File: config.mk
export PLATFORM = asap7
export DESIGN_NAME = lcd_fb_arbiter
export DESIGN_NICKNAME = d
export VERILOG_FILES = /design/src/rtl/lcd_fb_pkg.sv /design/src/rtl/lcd_fb_wfifo.sv /design/src/rtl/lcd_fb_arbiter.sv
export SDC_FILE = /design/constraint.sdc
export NUM_CORES = 1
export LEC_CHECK = 0
export ABC_CLOCK_PERIOD_IN_PS = 920
export BUFFER_PORTS_ARGS = -buffer_cell BUFx2_ASAP7_75t_R
export CAP_MARGIN = 20
export CORE_MARGIN = 0.5
export CORE_UTILIZATION = 66
export CORNER = TC
export CTS_CLUSTER_DIAMETER = 25
export CTS_CLUSTER_SIZE = 30
export DETAILED_ROUTE_END_ITERATION = 10
export HOLD_SLACK_MARGIN = 3.0
export PLACE_DENSITY = 0.88
export SLEW_MARGIN = 20
export SYNTH_ARGS = -nofsm -noshare
export SYNTH_HDL_FRONTEND = slang
export SYNTH_HIERARCHICAL = 1
export SYNTH_MINIMUM_KEEP_SIZE = 0
export SYNTH_SLANG_ARGS = --single-unit
File: constraint.sdc
# times in ps, capacitances in fF
create_clock -name clk -period 920 [get_ports clk]
set_clock_uncertainty 10 [all_clocks]
set_input_delay 184 -clock clk [delete_from_list [all_inputs] [get_ports clk]]
set_output_delay 184 -clock clk [all_outputs]
set_load 2 [all_outputs]
File: src/rtl/lcd_fb_pkg.sv
// lcd_fb_pkg: shared grant encoding, read latency and default widths for the frame-buffer arbiter
package lcd_fb_pkg;

    typedef enum logic [1:0] {
        IDLE = 2'd0,
        RD   = 2'd1,
        WR   = 2'd2
    } grant_e;

    localparam int RD_LAT = 3;
    localparam int AW_DEF = 16;
    localparam int DW_DEF = 16;

endpackage

File: src/rtl/lcd_fb_wfifo.sv
// lcd_fb_wfifo: posted-write FIFO holding {addr, data} pairs until the RAM is free
module lcd_fb_wfifo
    import lcd_fb_pkg::*;
#(
    parameter int AW    = AW_DEF,
    parameter int DW    = DW_DEF,
    parameter int DEPTH = 8
) (
    input  logic                     clk,
    input  logic                     rest_n,
    input  logic                     push,
    input  logic [AW-1:0]            in_addr,
    input  logic [DW-1:0]            in_data,
    input  logic                     pop,
    output logic [AW-1:0]            head_addr,
    output logic [DW-1:0]            head_data,
    output logic [$clog2(DEPTH):0]   count,
    output logic                     full,
    output logic                     empty
);

    localparam int PW = $clog2(DEPTH);
    localparam int CW = PW + 1;

    logic [AW-1:0] addr_mem [DEPTH];
    logic [DW-1:0] data_mem [DEPTH];
    logic [PW-1:0] wp;
    logic [PW-1:0] rp;

    assign head_addr = addr_mem[rp];
    assign head_data = data_mem[rp];
    assign full      = count == CW'(DEPTH);
    assign empty     = count == '0;

    // entry storage, written at the tail on every accepted push
    always_ff @(posedge clk or negedge rest_n) begin
        if (!rest_n) begin
            for (int i = 0; i < DEPTH; i++) begin
                addr_mem[i] <= '0;
                data_mem[i] <= '0;
            end
        end else if (push) begin
            addr_mem[wp] <= in_addr;
            data_mem[wp] <= in_data;
        end
    end

    // pointers wrap naturally at DEPTH; count tracks occupancy including same-edge push+pop
    always_ff @(posedge clk or negedge rest_n) begin
        if (!rest_n) begin
            wp    <= '0;
            rp    <= '0;
            count <= '0;
        end else begin
            if (push)
                wp <= wp + PW'(1);
            if (pop)
                rp <= rp + PW'(1);
            count <= count + CW'(push) - CW'(pop);
        end
    end

endmodule

File: src/rtl/lcd_fb_arbiter.sv
// lcd_fb_arbiter: single-port frame-buffer RAM shared by LCD scan-out (priority) and a posted pixel writer
// Optional build macro LCD_FB_ARB_STAT_EN adds the wr_stall_cnt saturating stall counter.
module lcd_fb_arbiter
    import lcd_fb_pkg::*;
#(
    parameter int AW          = AW_DEF,
    parameter int DW          = DW_DEF,
    parameter int WFIFO_DEPTH = 8
) (
    input  logic          clk,
    input  logic          rest_n,
    input  logic          rd_req,
    input  logic [AW-1:0] rd_addr,
    output logic          rd_valid,
    output logic [DW-1:0] rd_data,
    input  logic          wr_valid,
    output logic          wr_ready,
    input  logic [AW-1:0] wr_addr,
    input  logic [DW-1:0] wr_data,
    output logic [AW-1:0] ram_addr,
    output logic          ram_we,
    output logic [DW-1:0] ram_wdat,
    input  logic [DW-1:0] ram_rdat
`ifdef LCD_FB_ARB_STAT_EN
    ,
    output logic [15:0]   wr_stall_cnt
`endif
);

    localparam int CW = $clog2(WFIFO_DEPTH) + 1;

    grant_e        state_q;
    grant_e        grant;
    logic [CW-1:0] count;
    logic          full;
    logic          empty;
    logic          pending;
    logic          push;
    logic          pop;
    logic [AW-1:0] head_addr;
    logic [DW-1:0] head_data;
    logic [AW-1:0] rd_addr_q;
    logic [RD_LAT-2:0] rd_pipe;

    assign wr_ready = !full;
    assign push     = wr_valid && wr_ready;
    assign pop      = state_q == WR;
    // the head granted last edge is popped this edge, so it no longer counts as pending work
    assign pending  = !empty && (state_q != WR || count > CW'(1));

    lcd_fb_wfifo #(
        .AW    (AW),
        .DW    (DW),
        .DEPTH (WFIFO_DEPTH)
    ) u_wfifo (
        .clk       (clk),
        .rest_n    (rest_n),
        .push      (push),
        .in_addr   (wr_addr),
        .in_data   (wr_data),
        .pop       (pop),
        .head_addr (head_addr),
        .head_data (head_data),
        .count     (count),
        .full      (full),
        .empty     (empty)
    );

    // grant register: scan-out always wins, the writer drains only in rd_req-low cycles
    always_ff @(posedge clk or negedge rest_n) begin
        if (!rest_n)
            state_q <= IDLE;
        else
            state_q <= grant;
    end

    // next grant decided fresh every cycle, no hold-over between requesters
    always_comb begin
        grant = rd_req ? RD : pending ? WR : IDLE;
    end

    // hold the scan-out address alongside the RD grant so it reaches the RAM one edge later
    always_ff @(posedge clk or negedge rest_n) begin
        if (!rest_n)
            rd_addr_q <= '0;
        else if (rd_req)
            rd_addr_q <= rd_addr;
    end

    // RAM command register driven from the registered grant; IDLE keeps address and data stable
    always_ff @(posedge clk or negedge rest_n) begin
        if (!rest_n) begin
            ram_addr <= '0;
            ram_we   <= 1'b0;
            ram_wdat <= '0;
        end else begin
            ram_we <= state_q == WR;
            if (state_q == RD) begin
                ram_addr <= rd_addr_q;
            end else if (state_q == WR) begin
                ram_addr <= head_addr;
                ram_wdat <= head_data;
            end
        end
    end

    // read return pipeline: command edge, RAM access edge, then capture into rd_data
    always_ff @(posedge clk or negedge rest_n) begin
        if (!rest_n) begin
            rd_pipe  <= '0;
            rd_valid <= 1'b0;
            rd_data  <= '0;
        end else begin
            rd_pipe  <= {rd_pipe[RD_LAT-3:0], state_q == RD};
            rd_valid <= rd_pipe[RD_LAT-2];
            if (rd_pipe[RD_LAT-2])
                rd_data <= ram_rdat;
        end
    end

`ifdef LCD_FB_ARB_STAT_EN
    // count cycles where the writer is held off, sticking at all-ones
    always_ff @(posedge clk or negedge rest_n) begin
        if (!rest_n)
            wr_stall_cnt <= '0;
        else if (wr_valid && !wr_ready && wr_stall_cnt != 16'hFFFF)
            wr_stall_cnt <= wr_stall_cnt + 16'd1;
    end
`endif

endmodule

File: asap7_excerpts/config.mk
# Excerpt of asap7/config.mk
# A value set with ?= is a default, which the design's own settings replace.
export DONT_USE_CELLS          = *x1p*_ASAP7* *xp*_ASAP7*
export DONT_USE_CELLS          += SDF* ICG*
export IO_PLACER_H             ?= M4
export IO_PLACER_V             ?= M5
export MIN_ROUTING_LAYER       ?= M2
export MIN_CLK_ROUTING_LAYER   ?= M4
export MAX_ROUTING_LAYER       ?= M7
File: asap7_excerpts/tech.lef
# Excerpt of asap7/lef/asap7_tech_1x_201209.lef
LAYER M2
  TYPE ROUTING ;
  DIRECTION HORIZONTAL ;
  WIDTH 0.018 ;
  PITCH 0.045 0.036 ;
END M2
LAYER M3
  TYPE ROUTING ;
  DIRECTION VERTICAL ;
  PITCH 0.036 ;
  WIDTH 0.018 ;
END M3
LAYER M4
  TYPE ROUTING ;
  DIRECTION HORIZONTAL ;
  PITCH 0.048 ;
  WIDTH 0.024 ;
END M4
LAYER M5
  TYPE ROUTING ;
  DIRECTION VERTICAL ;
  PITCH 0.048 ;
  WIDTH 0.024 ;
END M5
LAYER M6
  TYPE ROUTING ;
  DIRECTION HORIZONTAL ;
  PITCH 0.064 ;
  WIDTH 0.032 ;
END M6
LAYER M7
  TYPE ROUTING ;
  DIRECTION VERTICAL ;
  PITCH 0.064 ;
  WIDTH 0.032 ;
  TYPE ROUTING ;
  DIRECTION VERTICAL ;
END M7
# Excerpt of asap7/lef/asap7sc7p5t_28_R_1x_220121a.lef
SITE asap7sc7p5t
  CLASS CORE ;
  SIZE 0.054 BY 0.270 ;
END asap7sc7p5t
File: asap7_excerpts/setRC.tcl
# Excerpt of asap7/setRC.tcl
# Resistance in kohm and capacitance in fF, per um of wire. Final timing uses extracted values instead.
set_layer_rc -layer M2 -resistance 4.62311E-02 -capacitance 1.84542E-01
set_layer_rc -layer M3 -resistance 3.63251E-02 -capacitance 1.53955E-01
set_layer_rc -layer M4 -resistance 2.03083E-02 -capacitance 1.89434E-01
set_layer_rc -layer M5 -resistance 1.93005E-02 -capacitance 1.71593E-01
set_layer_rc -layer M6 -resistance 1.18619E-02 -capacitance 1.76146E-01
set_layer_rc -layer M7 -resistance 1.25311E-02 -capacitance 1.47030E-01
set_wire_rc -signal -resistance 3.23151E-02 -capacitance 1.73323E-01
set_wire_rc -clock -resistance 5.13971E-02 -capacitance 1.44549E-01
File: asap7_excerpts/cells.lib
/* Excerpt of the cell library that the flow read, with its values unchanged. It holds, for a
   selection of cell families, the type with the most total area after synthesis of run 1. It also
   covers part of the worst setup path after layout of run 1. Delay tables are given for some arcs
   of that path, cut to the rows and columns near its slews and loads. Of an arc's conditions, only
   those that set its delay on the path are kept. Further tables are examples, with their first few
   index points only. All files have the units and conditions of the first. Other cells, attributes
   and tables are omitted. */
/* asap7/lib/NLDM/asap7sc7p5t_AO_RVT_TT_nldm_211120.lib.gz */
library (asap7sc7p5t_AO_RVT_TT_nldm_211120) {
  delay_model : table_lookup;
  capacitive_load_unit (1,ff);
  leakage_power_unit : "1pW";
  time_unit : "1ps";
  voltage_unit : "1V";
  nom_temperature : 25;
  nom_voltage : 0.7;
  operating_conditions (PVT_0P7V_25C) {
    process : 1;
    temperature : 25;
    voltage : 0.7;
  }
  lu_table_template (delay_template_7x7_x1) {
    variable_1 : input_net_transition;
    variable_2 : total_output_net_capacitance;
  }
  cell (AO21x1_ASAP7_75t_R) {
    area : 0.08748;
    leakage_power () {
      value : 121.333;
    }
    pin (Y) {
      direction : output;
      function : "(A1 * A2) + (B)";
      timing () {
        related_pin : "B";
        timing_sense : positive_unate;
        timing_type : combinational;
        when : "(!A1 * A2)";
        cell_fall (delay_template_7x7_x1) {
          index_1 ("10, 20, 40");
          index_2 ("0.72, 1.44");
          values ( \
            "22.0584, 25.1099", \
            "24.6174, 27.6486", \
            "28.9417, 32.0751" \
          );
        }
      }
    }
    pin (A1) {
      direction : input;
      capacitance : 0.556025;
    }
    pin (A2) {
      direction : input;
      capacitance : 0.57002;
    }
    pin (B) {
      direction : input;
      capacitance : 0.570737;
    }
  }
}
/* asap7/lib/NLDM/asap7sc7p5t_INVBUF_RVT_TT_nldm_220122.lib.gz */
library (asap7sc7p5t_INVBUF_RVT_TT_nldm_211120) {
  lu_table_template (delay_template_7x7_x1) {
    variable_1 : input_net_transition;
    variable_2 : total_output_net_capacitance;
  }
  cell (INVx1_ASAP7_75t_R) {
    area : 0.04374;
    pin (Y) {
      direction : output;
      function : "!A";
      timing () {
        related_pin : "A";
        timing_sense : negative_unate;
        timing_type : combinational;
        cell_rise (delay_template_7x7_x1) {
          index_1 ("5, 10");
          index_2 ("0.72, 1.44");
          values ( \
            "6.90715, 9.84125", \
            "8.69936, 11.6159" \
          );
        }
      }
    }
    pin (A) {
      direction : input;
      capacitance : 0.619928;
    }
  }
}
/* asap7/lib/NLDM/asap7sc7p5t_SEQ_RVT_TT_nldm_220123.lib */
library (asap7sc7p5t_SEQ_RVT_TT_nldm_220123) {
  lu_table_template (delay_template_7x7) {
    variable_1 : input_net_transition;
    variable_2 : total_output_net_capacitance;
  }
  power_lut_template (passive_power_template_7x1) {
    variable_1 : input_transition_time;
  }
  cell (DFFASRHQNx1_ASAP7_75t_R) {
    area : 0.37908;
    leakage_power () {
      value : 288.555;
    }
    pin (QN) {
      direction : output;
      function : "IQN";
      timing () {
        related_pin : "CLK";
        timing_sense : non_unate;
        timing_type : rising_edge;
        cell_fall (delay_template_7x7) {
          index_1 ("20, 40");
          index_2 ("1.44, 2.88");
          values ( \
            "63.2169, 72.3062", \
            "68.8819, 77.9739" \
          );
        }
      }
    }
    pin (CLK) {
      direction : input;
      capacitance : 0.462899;
      internal_power () {
        when : "(!D * !RESETN * !SETN * !QN)";
        rise_power (passive_power_template_7x1) {
          index_1 ("5, 10");
          values ( \
            "0.267014, 0.264108" \
          );
        }
      }
    }
    pin (D) {
      direction : input;
      capacitance : 0.561679;
    }
    pin (RESETN) {
      direction : input;
      capacitance : 0.73979;
    }
    pin (SETN) {
      direction : input;
      capacitance : 1.07945;
    }
    ff (IQN,IQNN) {
      clear : "!SETN";
      clocked_on : "CLK";
      next_state : "!D";
      preset : "!RESETN";
    }
  }
}
/* asap7/lib/NLDM/asap7sc7p5t_SIMPLE_RVT_TT_nldm_211120.lib.gz */
library (asap7sc7p5t_SIMPLE_RVT_TT_nldm_211120) {
  lu_table_template (delay_template_7x7_x1) {
    variable_1 : input_net_transition;
    variable_2 : total_output_net_capacitance;
  }
  cell (AND3x1_ASAP7_75t_R) {
    area : 0.08748;
    pin (Y) {
      direction : output;
      function : "(A * B * C)";
      timing () {
        related_pin : "C";
        timing_sense : positive_unate;
        timing_type : combinational;
        cell_fall (delay_template_7x7_x1) {
          index_1 ("20, 40");
          index_2 ("0.72, 1.44, 2.88, 5.76");
          values ( \
            "20.4921, 23.1757, 28.1149, 37.596", \
            "25.9776, 28.7748, 33.8401, 43.3522" \
          );
        }
      }
    }
    pin (A) {
      direction : input;
      capacitance : 0.589755;
    }
    pin (B) {
      direction : input;
      capacitance : 0.553015;
    }
    pin (C) {
      direction : input;
      capacitance : 0.55229;
    }
  }
  cell (NOR2x1_ASAP7_75t_R) {
    area : 0.08748;
    leakage_power () {
      value : 82.0628;
    }
    pin (Y) {
      direction : output;
      function : "(!A * !B)";
      timing () {
        related_pin : "B";
        timing_sense : negative_unate;
        timing_type : combinational;
        cell_fall (delay_template_7x7_x1) {
          index_1 ("160, 320");
          index_2 ("0.72, 1.44");
          values ( \
            "26.9752, 34.8514", \
            "36.3657, 47.0843" \
          );
        }
      }
    }
    pin (A) {
      direction : input;
      capacitance : 1.00136;
    }
    pin (B) {
      direction : input;
      capacitance : 1.01718;
    }
  }
}
# Use of the excerpt's cells after synthesis of run 1

Instances and area:

| cell             | count | area (um2) |
|---|---|---|
| DFFASRHQNx1      | 336   | 127.371 |
| AO21x1           | 273   | 23.882 |
| NOR2x1           | 238   | 20.820 |
| INVx1            | 193   | 8.442 |
| AND3x1           | 21    | 1.837 |
| other types (27) | 612   | 63.233 |
| all cells        | 1673  | 245.586 |

# Worst setup path after layout of run 1, arc by arc

Loads are pin plus wire capacitance. Wire resistance can move a delay away from a plain table lookup.

Path kind: flip-flop to flip-flop
Launch clock arrival: 98.5 ps

Arcs:

| cell        | timing arc | edges        | input wire delay (ps) | input slew (ps) | output load (fF) | arc delay (ps) |
|---|---|---|---|---|---|---|
| DFFASRHQNx1 | CLK -> QN  | rise -> fall | 0.0                   | 34.5            | 2.67             | 74.8 |
| AND3x1      | C -> Y     | fall -> fall | 0.5                   | 37.3            | 2.07             | 30.1 |
| AND2x2      | B -> Y     | fall -> fall | 0.2                   | 18.2            | 0.70             | 22.1 |
| INVx1       | A -> Y     | fall -> rise | 0.0                   | 7.5             | 1.25             | 9.9 |
| AND2x2      | B -> Y     | rise -> rise | 0.1                   | 13.9            | 8.75             | 37.6 |
| AND4x1      | D -> Y     | rise -> rise | 1.5                   | 45.4            | 19.00            | 108.6 |
| BUFx3       | A -> Y     | rise -> rise | 3.8                   | 182.9           | 45.45            | 93.2 |
| NOR2x1      | B -> Y     | rise -> fall | 22.4                  | 166.4           | 0.73             | 27.4 |
| AO21x1      | B -> Y     | fall -> fall | 0.1                   | 31.3            | 0.70             | 27.0 |

Data arrival time: 557.8 ps
Data required time: 996.6 ps
Slack: 438.7 ps

==> flow_summary.json, run 1 <==
{
  "outcome": "finished clean",
  "synth_largest_area_cell": "DFFASRHQNx1",
  "finalMaxSlewViolations": 0,
  "synth_seq_cells": 336,
  "grt-ovfl-total": 0,
  "reg2reg_setup_slack_ps": 439,
  "first_global_vias": 14400,
  "holdPathStages": 1,
  "critPathMaxFanout": 46,
  "viasPerCell": 7.38,
  "synth_cell_types": 32,
  "cts.sinks": 336,
  "reg2reg_to": "u_wfifo/data_mem[29]",
  "fillers": 1812,
  "detail-route-antenna-nets": 0,
  "holdPathEnd": "rd_pipe[1]",
  "coreArea_um2": 369,
  "placementRows": 71,
  "multi_input_area_um2": 96.0,
  "tightest_slew_ps": 264,
  "setup-tns-final_ps": 0,
  "dieArea_um2": 412,
  "start_util": 0.666,
  "maxCapViolCount": 0,
  "drc": 0,
  "die_h_um": 20.3,
  "drive_gt1_frac": 0.196,
  "vdd_drop_max_uv": 3340,
  "hp-start": "rd_pipe[0]",
  "period_needed_ps": 481,
  "leakage_uw": 0.155,
  "wl_per_cell_um": 2.09,
  "worst-setup-path-type": "reg2reg",
  "nets": 2107,
  "cts_setup_buffers": 0,
  "crit_path_end_kind": "flip-flop",
  "rsz0062_at_grt": "no",
  "clk_pin_slew_ps": 35,
  "startpoint_type": "flip-flop",
  "place_congestion": 0.544,
  "grt_start_max_net_pins": 148,
  "areaGrowthSynthToFinish_pct": 7.78,
  "synth_cells": 1673,
  "ys_async_sr_fraction": 1.00,
  "p_per_area_nw_per_um2": 7460,
  "required_ps": 997,
  "grt_use_total": 0.133,
  "h-tree-depth": 1,
  "dominantRegCellSynth": "DFFASRHQNx1",
  "fmax_mhz": 2080,
  "regArea_um2": 127,
  "placed_area_um2": 261,
  "synth_area_um2": 246,
  "die_w_um": 20.3,
  "drtIter0Drc": 547,
  "numPortBuffers": 118,
  "cp.arrival_ps": 558,
  "fin_area_um2": 265,
  "r2r_start": "u_wfifo/count[0]",
  "first_pass_iters": 4,
  "root_buffer": "BUFx4",
  "avgSynthCellArea_um2": 0.147,
  "pin_count": 119,
  "diodes": 0,
  "cts_tree": "built",
  "clk_latency_ps": 99,
  "cts-resized-gates": 0,
  "vias": 16100,
  "place_inst": 2162,
  "wl_um": 4550,
  "synth_area_leaders": "DFFASRHQNx1, AO21x1, NOR2x1",
  "synth_top_area_share": 0.519,
  "final-setup-viol-count": 0,
  "synth-seq-area-share": 0.519,
  "holdBufCountCts": 0,
  "clk_path_buf_depth": 3,
  "hold_class": "reg2reg",
  "min_period_over_period": 0.523,
  "yosys_warnings": 33,
  "hold_violations": 0,
  "grt_pass1_wl_um": 7220,
  "place_hpwl_um": 2780,
  "r2r_cells": 8,
  "final_cells": 2179,
  "slew_headroom": 0.175,
  "cts_made_buffers": 15
}
==> layout make-up <==
type	count	area share
well taps	142	0.0156
flip-flops and latches	336	0.481
repair buffers	134	0.0404
multi-input cells	1017	0.363
tie cells	336	0.0555
inverters	198	0.0334
clock inverters	1	0.00209
clock buffers	15	0.00909
==> kinds of logic (layout without fill, tap and decap cells) <==
family                   after synthesis  count (layout)  synth area share
buffers and inverters                318             348            0.0901
flip-flops                           336             336             0.519
AND/OR/NAND/NOR                      524             524             0.190
XOR/XNOR                               9               9           0.00588
adder cells (fa/ha/maj)                1               1          0.000831
AO/OA/AOI/OAI                        483             483             0.195
other                                  2             336          0.000356
==> layer usage <==
metal | up-vias | GRT usage | wire length [um]
M1 | 5827 | - | -
M2 | 8884 | 0.340 | 1550
M3 | 1267 | 0.277 | 2290
M4 | 95 | 0.0230 | 624
M5 | 0 | 0.0185 | 88
M6 | 0 | 0 | 0
M7 | - | 0 | 0
==> metrics by stage <==
| stage | hold WS [ps] | total power (uW) | utilization | setup slack (ps) |
|---|---|---|---|---|
| after floorplan | 36.6 | 1710 | - | 516 |
| after global placement | 38.1 | 1770 | 0.709 | 402 |
| after detailed placement | 37.6 | 1790 | 0.709 | 396 |
| after CTS | 36.3 | 1960 | 0.717 | 458 |
| after global routing | 39.2 | 2040 | 0.718 | 436 |
| final | 35.7 | 1970 | 0.718 | 439 |
==> flip-flops by register name, summed over array words and instances (netlist names), 3 cells and up <==
name	flops
u_wfifo/addr_mem	128
u_wfifo/data_mem	128
ram_addr	16
ram_wdat	16
rd_addr_q	16
rd_data	16
u_wfifo/count	4
u_wfifo/rp	3
u_wfifo/wp	3
==> Yosys cell counts, types with 2 or more instances <==
library cell,count
OR5x1,3
DFFASRHQNx1,336
INVx2,3
INVx1,193
NOR2x1,238
OA211x2,145
BUFx12f,11
AND4x1,5
XNOR2x2,8
NAND2x1,180
BUFx4f,15
AND3x1,21
OR4x1,33
TIEHIx1,2
BUFx2,54
AO21x2,9
AND2x2,40
OA21x2,38
BUFx6f,21
BUFx3,19
AO21x1,273
OR3x1,2
AOI21x1,15
==> cells in the final DEF (no fill, tap or decap), types with 2 or more instances in the layout <==
cell type    instances
OR4x1               33
TIEHIx1            336
XNOR2x2              8
AND2x2              40
BUFx2              117
AOI21x1             15
OA211x2            145
OR3x1                2
AND3x1              21
INVx1              193
BUFx8               13
INVx2                3
BUFx4                3
NAND2x1            180
BUFx3               12
DFFASRHQNx1        336
OR5x1                3
NOR2x1             238
BUFx6f               2
AO21x1             273
OA21x2              38
AND4x1               5
AO21x2               9
==> how the worst max path moves through the flow <==
stage                                      end              from  slack (ps)
after CTS                 u_wfifo/data_mem[79]  u_wfifo/count[0]         458
after global placement    u_wfifo/data_mem[77]          wr_valid         402
after detailed placement  u_wfifo/data_mem[73]          wr_valid         396
after floorplan               u_wfifo/count[2]          wr_valid         516
after global routing      u_wfifo/data_mem[78]  u_wfifo/count[0]         436
final                     u_wfifo/data_mem[29]  u_wfifo/count[0]         439
==> worst max-delay path, cell delays in order (launching register included) <==
cell and delay [ps]:
DFFASRHQNx1 75, AND3x1 30, AND2x2 22, INVx1 10, AND2x2 38, AND4x1 109, BUFx3 93, NOR2x1 27
AO21x1 27
==> report_power, final <==
group / total, uW / switching (uW) / leakage (uW) / internal [uW]
clock network: 182 / 128 / 0.00374 / 54.1
registers: 875 / 162 / 0.0592 / 713
logic: 917 / 441 / 0.0924 / 476
total: 1970 / 730 / 0.155 / 1240
Power figures use the tool's default switching activity.
==> run 2: changes to the inputs <==
--- a/config.mk
+++ b/config.mk
@@ -5,17 +5,18 @@
 export SDC_FILE = /design/constraint.sdc
 export NUM_CORES = 1
 export LEC_CHECK = 0
-export ABC_CLOCK_PERIOD_IN_PS = 920
+export ABC_AREA = 1
+export ABC_CLOCK_PERIOD_IN_PS = 400
 export BUFFER_PORTS_ARGS = -buffer_cell BUFx2_ASAP7_75t_R
 export CAP_MARGIN = 20
 export CORE_MARGIN = 0.5
-export CORE_UTILIZATION = 66
+export CORE_UTILIZATION = 56
 export CORNER = TC
 export CTS_CLUSTER_DIAMETER = 25
 export CTS_CLUSTER_SIZE = 30
 export DETAILED_ROUTE_END_ITERATION = 10
 export HOLD_SLACK_MARGIN = 3.0
-export PLACE_DENSITY = 0.88
+export PLACE_DENSITY = 0.79
 export SLEW_MARGIN = 20
 export SYNTH_ARGS = -nofsm -noshare
 export SYNTH_HDL_FRONTEND = slang
==> constraint.sdc (replaced) <==
# times in ps, capacitances in fF
create_clock -name clk -period 400 [get_ports clk]
set_clock_uncertainty 10 [all_clocks]
set_input_delay 80 -clock clk [delete_from_list [all_inputs] [get_ports clk]]
set_output_delay 80 -clock clk [all_outputs]
set_load 2 [all_outputs]
==> run 2 against run 1 <==
The flow now finishes with violations (negative hold slack). Fmax rose by 30%. Global-route usage fell by 2.0 points. Sequential share of layout area fell by 3.3 points. Combinational power rose to 2.7 times the previous value. Critical path type unchanged. Utilization fell by 9.8 points. Synthesized area rose by 6.0%.
==> flow_summary.json, run 2 <==
{
  "hold_violations": 2,
  "cp.arrival_ps": 424,
  "finalMaxSlewViolations": 0,
  "clk_path_buf_depth": 3,
  "grt_pass1_wl_um": 7690,
  "first_pass_iters": 4,
  "most-common-layout-cells": "DFFASRHQNx1, TIEHIx1, NOR2x1",
  "cts.sinks": 336,
  "clk_pin_slew_ps": 24,
  "post-place-ws_ps": 39.5,
  "start_util": 0.568,
  "drc": 0,
  "synth_cell_types": 34,
  "synth_area_leaders": "DFFASRHQNx1, NOR2x1, OA21x2",
  "multi_input_area_um2": 113,
  "setup_slack_ps": 30.3,
  "nets": 2171,
  "drtIter0Drc": 320,
  "diodes": 0,
  "vias": 16400,
  "synth_commonest_cells": "DFFASRHQNx1, NOR2x1, OA21x2",
  "dieArea_um2": 509,
  "required_ps": 454,
  "die_w_um": 22.6,
  "r2r_cells": 10,
  "cts-resized-gates": 0,
  "clk_latency_ps": 92,
  "reg2reg_setup_slack_ps": 30,
  "critPathMaxFanout": 24,
  "cts_tree": "built",
  "rsz0062_at_grt": "no",
  "drive_gt1_frac": 0.215,
  "startpoint_type": "flip-flop",
  "grt_use_total": 0.113,
  "slew_headroom": 0.173,
  "ys_async_sr_fraction": 1.00,
  "critical_path_buf_inv_count": 4,
  "final_cells": 2260,
  "pin_count": 119,
  "synth-seq-area-share": 0.489,
  "max_stage_delay_ps": 69,
  "violations": "negative hold slack",
  "synth_cells": 1717,
  "yosysMostFrequentCell": "DFFASRHQNx1",
  "setup-tns-final_ps": 0,
  "yosys_warnings": 33,
  "reg_top3": "u_wfifo/addr_mem: 128 flops, u_wfifo/data_mem: 128 flops",
  "crit_path_end_kind": "flip-flop",
  "holdBufCountCts": 33,
  "r2r_start": "u_wfifo/count[3]",
  "cts_made_buffers": 15,
  "final-setup-viol-count": 0,
  "grt_start_max_net_pins": 107,
  "regArea_um2": 127,
  "fin_area_um2": 284,
  "root_buffer": "BUFx8",
  "wl_per_cell_um": 2.10,
  "place_congestion": 0.546,
  "cp_slowest_cell": "DFFASRHQNx1",
  "numPortBuffers": 118,
  "worst-setup-path-type": "reg2reg",
  "coreArea_um2": 458,
  "place_inst": 2210,
  "path_delay_family": "simple AND/OR/NAND/NOR gates",
  "viasPerCell": 7.24,
  "dominantRegCellSynth": "DFFASRHQNx1",
  "fillers": 2285,
  "synth_area_um2": 260,
  "vdd_drop_max_uv": 9390,
  "avgSynthCellArea_um2": 0.152,
  "synth_seq_cells": 336,
  "place_hpwl_um": 2900,
  "h-tree-depth": 1,
  "period_needed_ps": 370,
  "whs_ps": -6.35,
  "areaGrowthSynthToFinish_pct": 9.23,
  "synth_top_area_share": 0.489,
  "wl_um": 4750,
  "outcome": "finished with violations",
  "detail-route-antenna-nets": 0,
  "p_per_area_nw_per_um2": 17700,
  "reg2reg_to": "u_wfifo/addr_mem[7]",
  "maxCapViolCount": 0,
  "fin_total_pwr_uw": 5030,
  "placed_area_um2": 277,
  "min_period_over_period": 0.924,
  "die_h_um": 22.6,
  "cp_cell_sequence": "INVx1, AND4x1, INVx1, AND2x2, INVx3, NOR2x1, AND2x2, BUFx6f, NOR2x1, AO21x1",
  "hold_class": "in2async",
  "tightest_slew_ps": 265,
  "synth_largest_area_cell": "DFFASRHQNx1",
  "first_global_vias": 15200,
  "leakage_uw": 0.174,
  "cts_setup_buffers": 0,
  "fmax_mhz": 2700,
  "grt-ovfl-total": 0,
  "placementRows": 79
}
[run 2: area by class of cell]
cell class	instances	share of cell area
tap	158	0.0162
sequential	336	0.448
multi-input combinational	1140	0.396
tie	336	0.0517
clock inverter	2	0.00246
clock buffer	15	0.0154
timing repair buffer	189	0.0567
inverter	84	0.0138
[run 2: layer usage]
layer	routed length [um]	GRT usage	vias to the layer above
M1	-	-	5960
M2	1730	0.284	9235
M3	2390	0.238	1077
M4	553	0.0211	81
M5	66	0.0125	2
M6	0	0	0
M7	0	0	-
[run 2: worst reg2reg max path, stage by stage (launching register included)]
cell,delay (ps)
DFFASRHQNx1,69
INVx1,22
AND4x1,33
INVx1,11
AND2x2,36
INVx3,21
NOR2x1,16
AND2x2,47
BUFx6f,45
NOR2x1,20
AO21x1,18
[run 2: how the worst max path moves through the flow]
stage	startpoint	endpoint	slack, ps	cells after the start
global placement	u_wfifo/count[3]	u_wfifo/addr_mem[11]	46	10
floorplan	u_wfifo/count[3]	u_wfifo/addr_mem[12]	80	12
global route	u_wfifo/count[3]	u_wfifo/addr_mem[5]	15	10
detailed placement	u_wfifo/count[3]	u_wfifo/addr_mem[2]	40	10
finish	u_wfifo/count[3]	u_wfifo/addr_mem[7]	30	10
CTS	u_wfifo/count[3]	u_wfifo/addr_mem[2]	31	10
[run 2: cell families after synthesis]
kind of cell | count (synthesis) | synth area share
fa+ha+maj | 1 | 0.000784
simple gates | 562 | 0.204
compound gates | 566 | 0.221
flops | 336 | 0.489
xor+xnor | 11 | 0.00678
buf+inv | 239 | 0.0779
other cells | 2 | 0.000336
[run 2: per-stage QoR]
stage                      util  hold slack (ps)
after floorplan               -             36.6
after global placement    0.604             37.2
after detailed placement  0.604             37.4
after CTS                 0.620             10.3
after global routing      0.620             8.11
final                     0.620            -6.35
[run 2: where the power goes]
part / leakage [uW] / internal [uW] / switching (uW) / total [uW]
Sequential: 0.0616 / 1630 / 368 / 2000
Clock: 0.00758 / 242 / 327 / 570
Combinational: 0.105 / 1150 / 1310 / 2460
Total: 0.174 / 3020 / 2010 / 5030
==> run 3: changes to the inputs <==
--- a/config.mk
+++ b/config.mk
@@ -6,17 +6,17 @@
 export NUM_CORES = 1
 export LEC_CHECK = 0
 export ABC_AREA = 1
-export ABC_CLOCK_PERIOD_IN_PS = 400
+export ABC_CLOCK_PERIOD_IN_PS = 391
 export BUFFER_PORTS_ARGS = -buffer_cell BUFx2_ASAP7_75t_R
 export CAP_MARGIN = 20
 export CORE_MARGIN = 0.5
-export CORE_UTILIZATION = 56
+export CORE_UTILIZATION = 61
 export CORNER = TC
 export CTS_CLUSTER_DIAMETER = 25
 export CTS_CLUSTER_SIZE = 30
 export DETAILED_ROUTE_END_ITERATION = 10
 export HOLD_SLACK_MARGIN = 3.0
-export PLACE_DENSITY = 0.79
+export PLACE_DENSITY = 0.82
 export SLEW_MARGIN = 20
 export SYNTH_ARGS = -nofsm -noshare
 export SYNTH_HDL_FRONTEND = slang
==> constraint.sdc (replaced) <==
# times in ps, capacitances in fF
create_clock -name clk -period 391 [get_ports clk]
set_clock_uncertainty 10 [all_clocks]
set_input_delay 78.2 -clock clk [delete_from_list [all_inputs] [get_ports clk]]
set_output_delay 78.2 -clock clk [all_outputs]
set_load 2 [all_outputs]
==> run 3 against run 2 <==
The run now ends clean. Final area up 1.1%. Via count up 1.7%. Largest cell class unchanged. Utilization up 6.1 points.
==> flow_summary.json, run 3 (synthesis gave the netlist of run 2 again) <==
{
  "worst-setup-path-type": "reg2reg",
  "final_cells": 2328,
  "die_h_um": 21.7,
  "cp_cell_sequence": "INVx1, AND4x1, INVx1, AND2x2, BUFx3, NAND2x2, OR3x1, BUFx6f, NAND2x1, OA21x2",
  "first_global_vias": 15400,
  "vdd_drop_max_uv": 5660,
  "first_pass_iters": 4,
  "nets": 2245,
  "cts_made_buffers": 15,
  "reg_top3": "u_wfifo/addr_mem: 128 flops, u_wfifo/data_mem: 128 flops",
  "drtIter0Drc": 379,
  "cp_common_cell": "INVx1",
  "p_per_area_nw_per_um2": 17400,
  "die_w_um": 21.7,
  "dieArea_um2": 469,
  "root_buffer": "BUFx4",
  "fillers": 2101,
  "outcome": "finished clean",
  "fmax_mhz": 2760,
  "numPortBuffers": 118,
  "startpoint_type": "flip-flop",
  "place_inst": 2212,
  "rsz0062_at_grt": "no",
  "most-common-layout-cells": "DFFASRHQNx1, TIEHIx1, NOR2x1",
  "final-setup-viol-count": 0,
  "place_congestion": 0.557,
  "placementRows": 76,
  "cts_tree": "built",
  "clk_pin_slew_ps": 36,
  "leakage_uw": 0.176,
  "hp-start": "wr_addr[13]",
  "critical_path_buf_inv_count": 4,
  "crit_path_end_kind": "flip-flop",
  "required_ps": 461,
  "grt_use_total": 0.124,
  "r2r_cells": 10,
  "diodes": 0,
  "coreArea_um2": 422,
  "areaGrowthSynthToFinish_pct": 10.4,
  "final_util": 0.681,
  "viasPerCell": 7.15,
  "start_util": 0.617,
  "drive_gt1_frac": 0.242,
  "period_needed_ps": 362,
  "clk_latency_ps": 102,
  "pin_count": 119,
  "hold_violations": 0,
  "drc": 0,
  "holdPathStages": 4,
  "hold_class": "in2reg",
  "detail-route-antenna-nets": 0,
  "cp.depth": 10,
  "slew_headroom": 0.496,
  "maxCapViolCount": 0,
  "finalMaxSlewViolations": 0,
  "grt-ovfl-total": 0,
  "wl_um": 4830,
  "r2r_start": "u_wfifo/count[3]",
  "tightest_slew_ps": 161,
  "critPathMaxFanout": 42,
  "cts-resized-gates": 0,
  "cp.arrival_ps": 432,
  "cts.sinks": 336,
  "wl_per_cell_um": 2.08,
  "grt_start_max_net_pins": 81,
  "min_period_over_period": 0.925,
  "max_stage_delay_ps": 71,
  "setup-tns-final_ps": 0,
  "startpoint": "u_wfifo/count[3]",
  "path_delay_family": "simple AND/OR/NAND/NOR gates",
  "vias": 16600,
  "h-tree-depth": 1,
  "place_hpwl_um": 3040,
  "grt_pass1_wl_um": 7870,
  "clk_path_buf_depth": 3,
  "cp_slowest_cell": "DFFASRHQNx1"
}
[run 3: changes by cell type in the layout (fill, tap and decap cells not counted), sizes merged]
cell,previous run,this run
BUF,204,278
[run 3: timing repair]
item | 4_1_cts | 5_1_grt
setup endpoints to repair | 0 | 0
setup buffers | 0 | 0
endpoints found under the hold margin | 321 | 4
hold buffers | 95 | 4
[run 3: final timing paths]
path	endpoint	slack, ps
worst max-delay path	u_wfifo/addr_mem[107]	29
worst min-delay path	u_wfifo/addr_mem[61]	9
worst max register to register	u_wfifo/addr_mem[107]	29
worst min register to register	rd_pipe[1]	36
max in group asynchronous	u_wfifo/addr_mem[60]	277
min in group asynchronous	u_wfifo/data_mem[85]	24
[run 3: through the flow]
| step | worst slack, ps | hold WS [ps] | total power (uW) | instance area, um^2 |
|---|---|---|---|---|
| 2_1_floorplan | 70.9 | 36.6 | 4310 | 275 |
| 3_3_place_gp | 51.2 | 37.7 | 4530 | 277 |
| 3_5_place_dp | 44.0 | 37.6 | 4570 | 277 |
| 4_1_cts | 38.3 | 3.14 | 5000 | 287 |
| 5_1_grt | 20.0 | 4.06 | 5180 | 288 |
| 6_report | 29.3 | 9.43 | 5010 | 288 |
[run 3: metal layers]
| metal | part of all wire | wire length (um) | track usage | vias to the layer above |
|---|---|---|---|---|
| M5 | 0.012 | 60 | 0.0122 | 0 |
| M4 | 0.11 | 540 | 0.0219 | 63 |
| M3 | 0.51 | 2450 | 0.258 | 1048 |
| M1 | - | - | - | 6108 |
| M7 | 0 | 0 | 0 | - |
| M2 | 0.37 | 1780 | 0.318 | 9416 |
| M6 | 0 | 0 | 0 | 0 |
[run 3: area by class of cell]
class                   instances  area [um^2]  area share
clock buffers                  15         2.41     0.00837
multi-input cells            1140          113       0.392
repair buffers                263         21.5      0.0746
inverters                      84         3.92      0.0136
well taps                     152         4.43      0.0154
clock inverters                 2        0.627     0.00218
tie cells                     336         14.7      0.0511
flip-flops and latches        336          127       0.443
[run 3: where the power goes]
group          internal, uW  switching, uW
clock                   128            307
sequential             1660            381
combinational          1180           1350
[run 3: worst min-delay path: cells and delay by family]
kind	cells	cell delay, ps
buffers and inverters	2	40
AO/OA/AOI/OAI	1	9
AND/OR/NAND/NOR	1	14
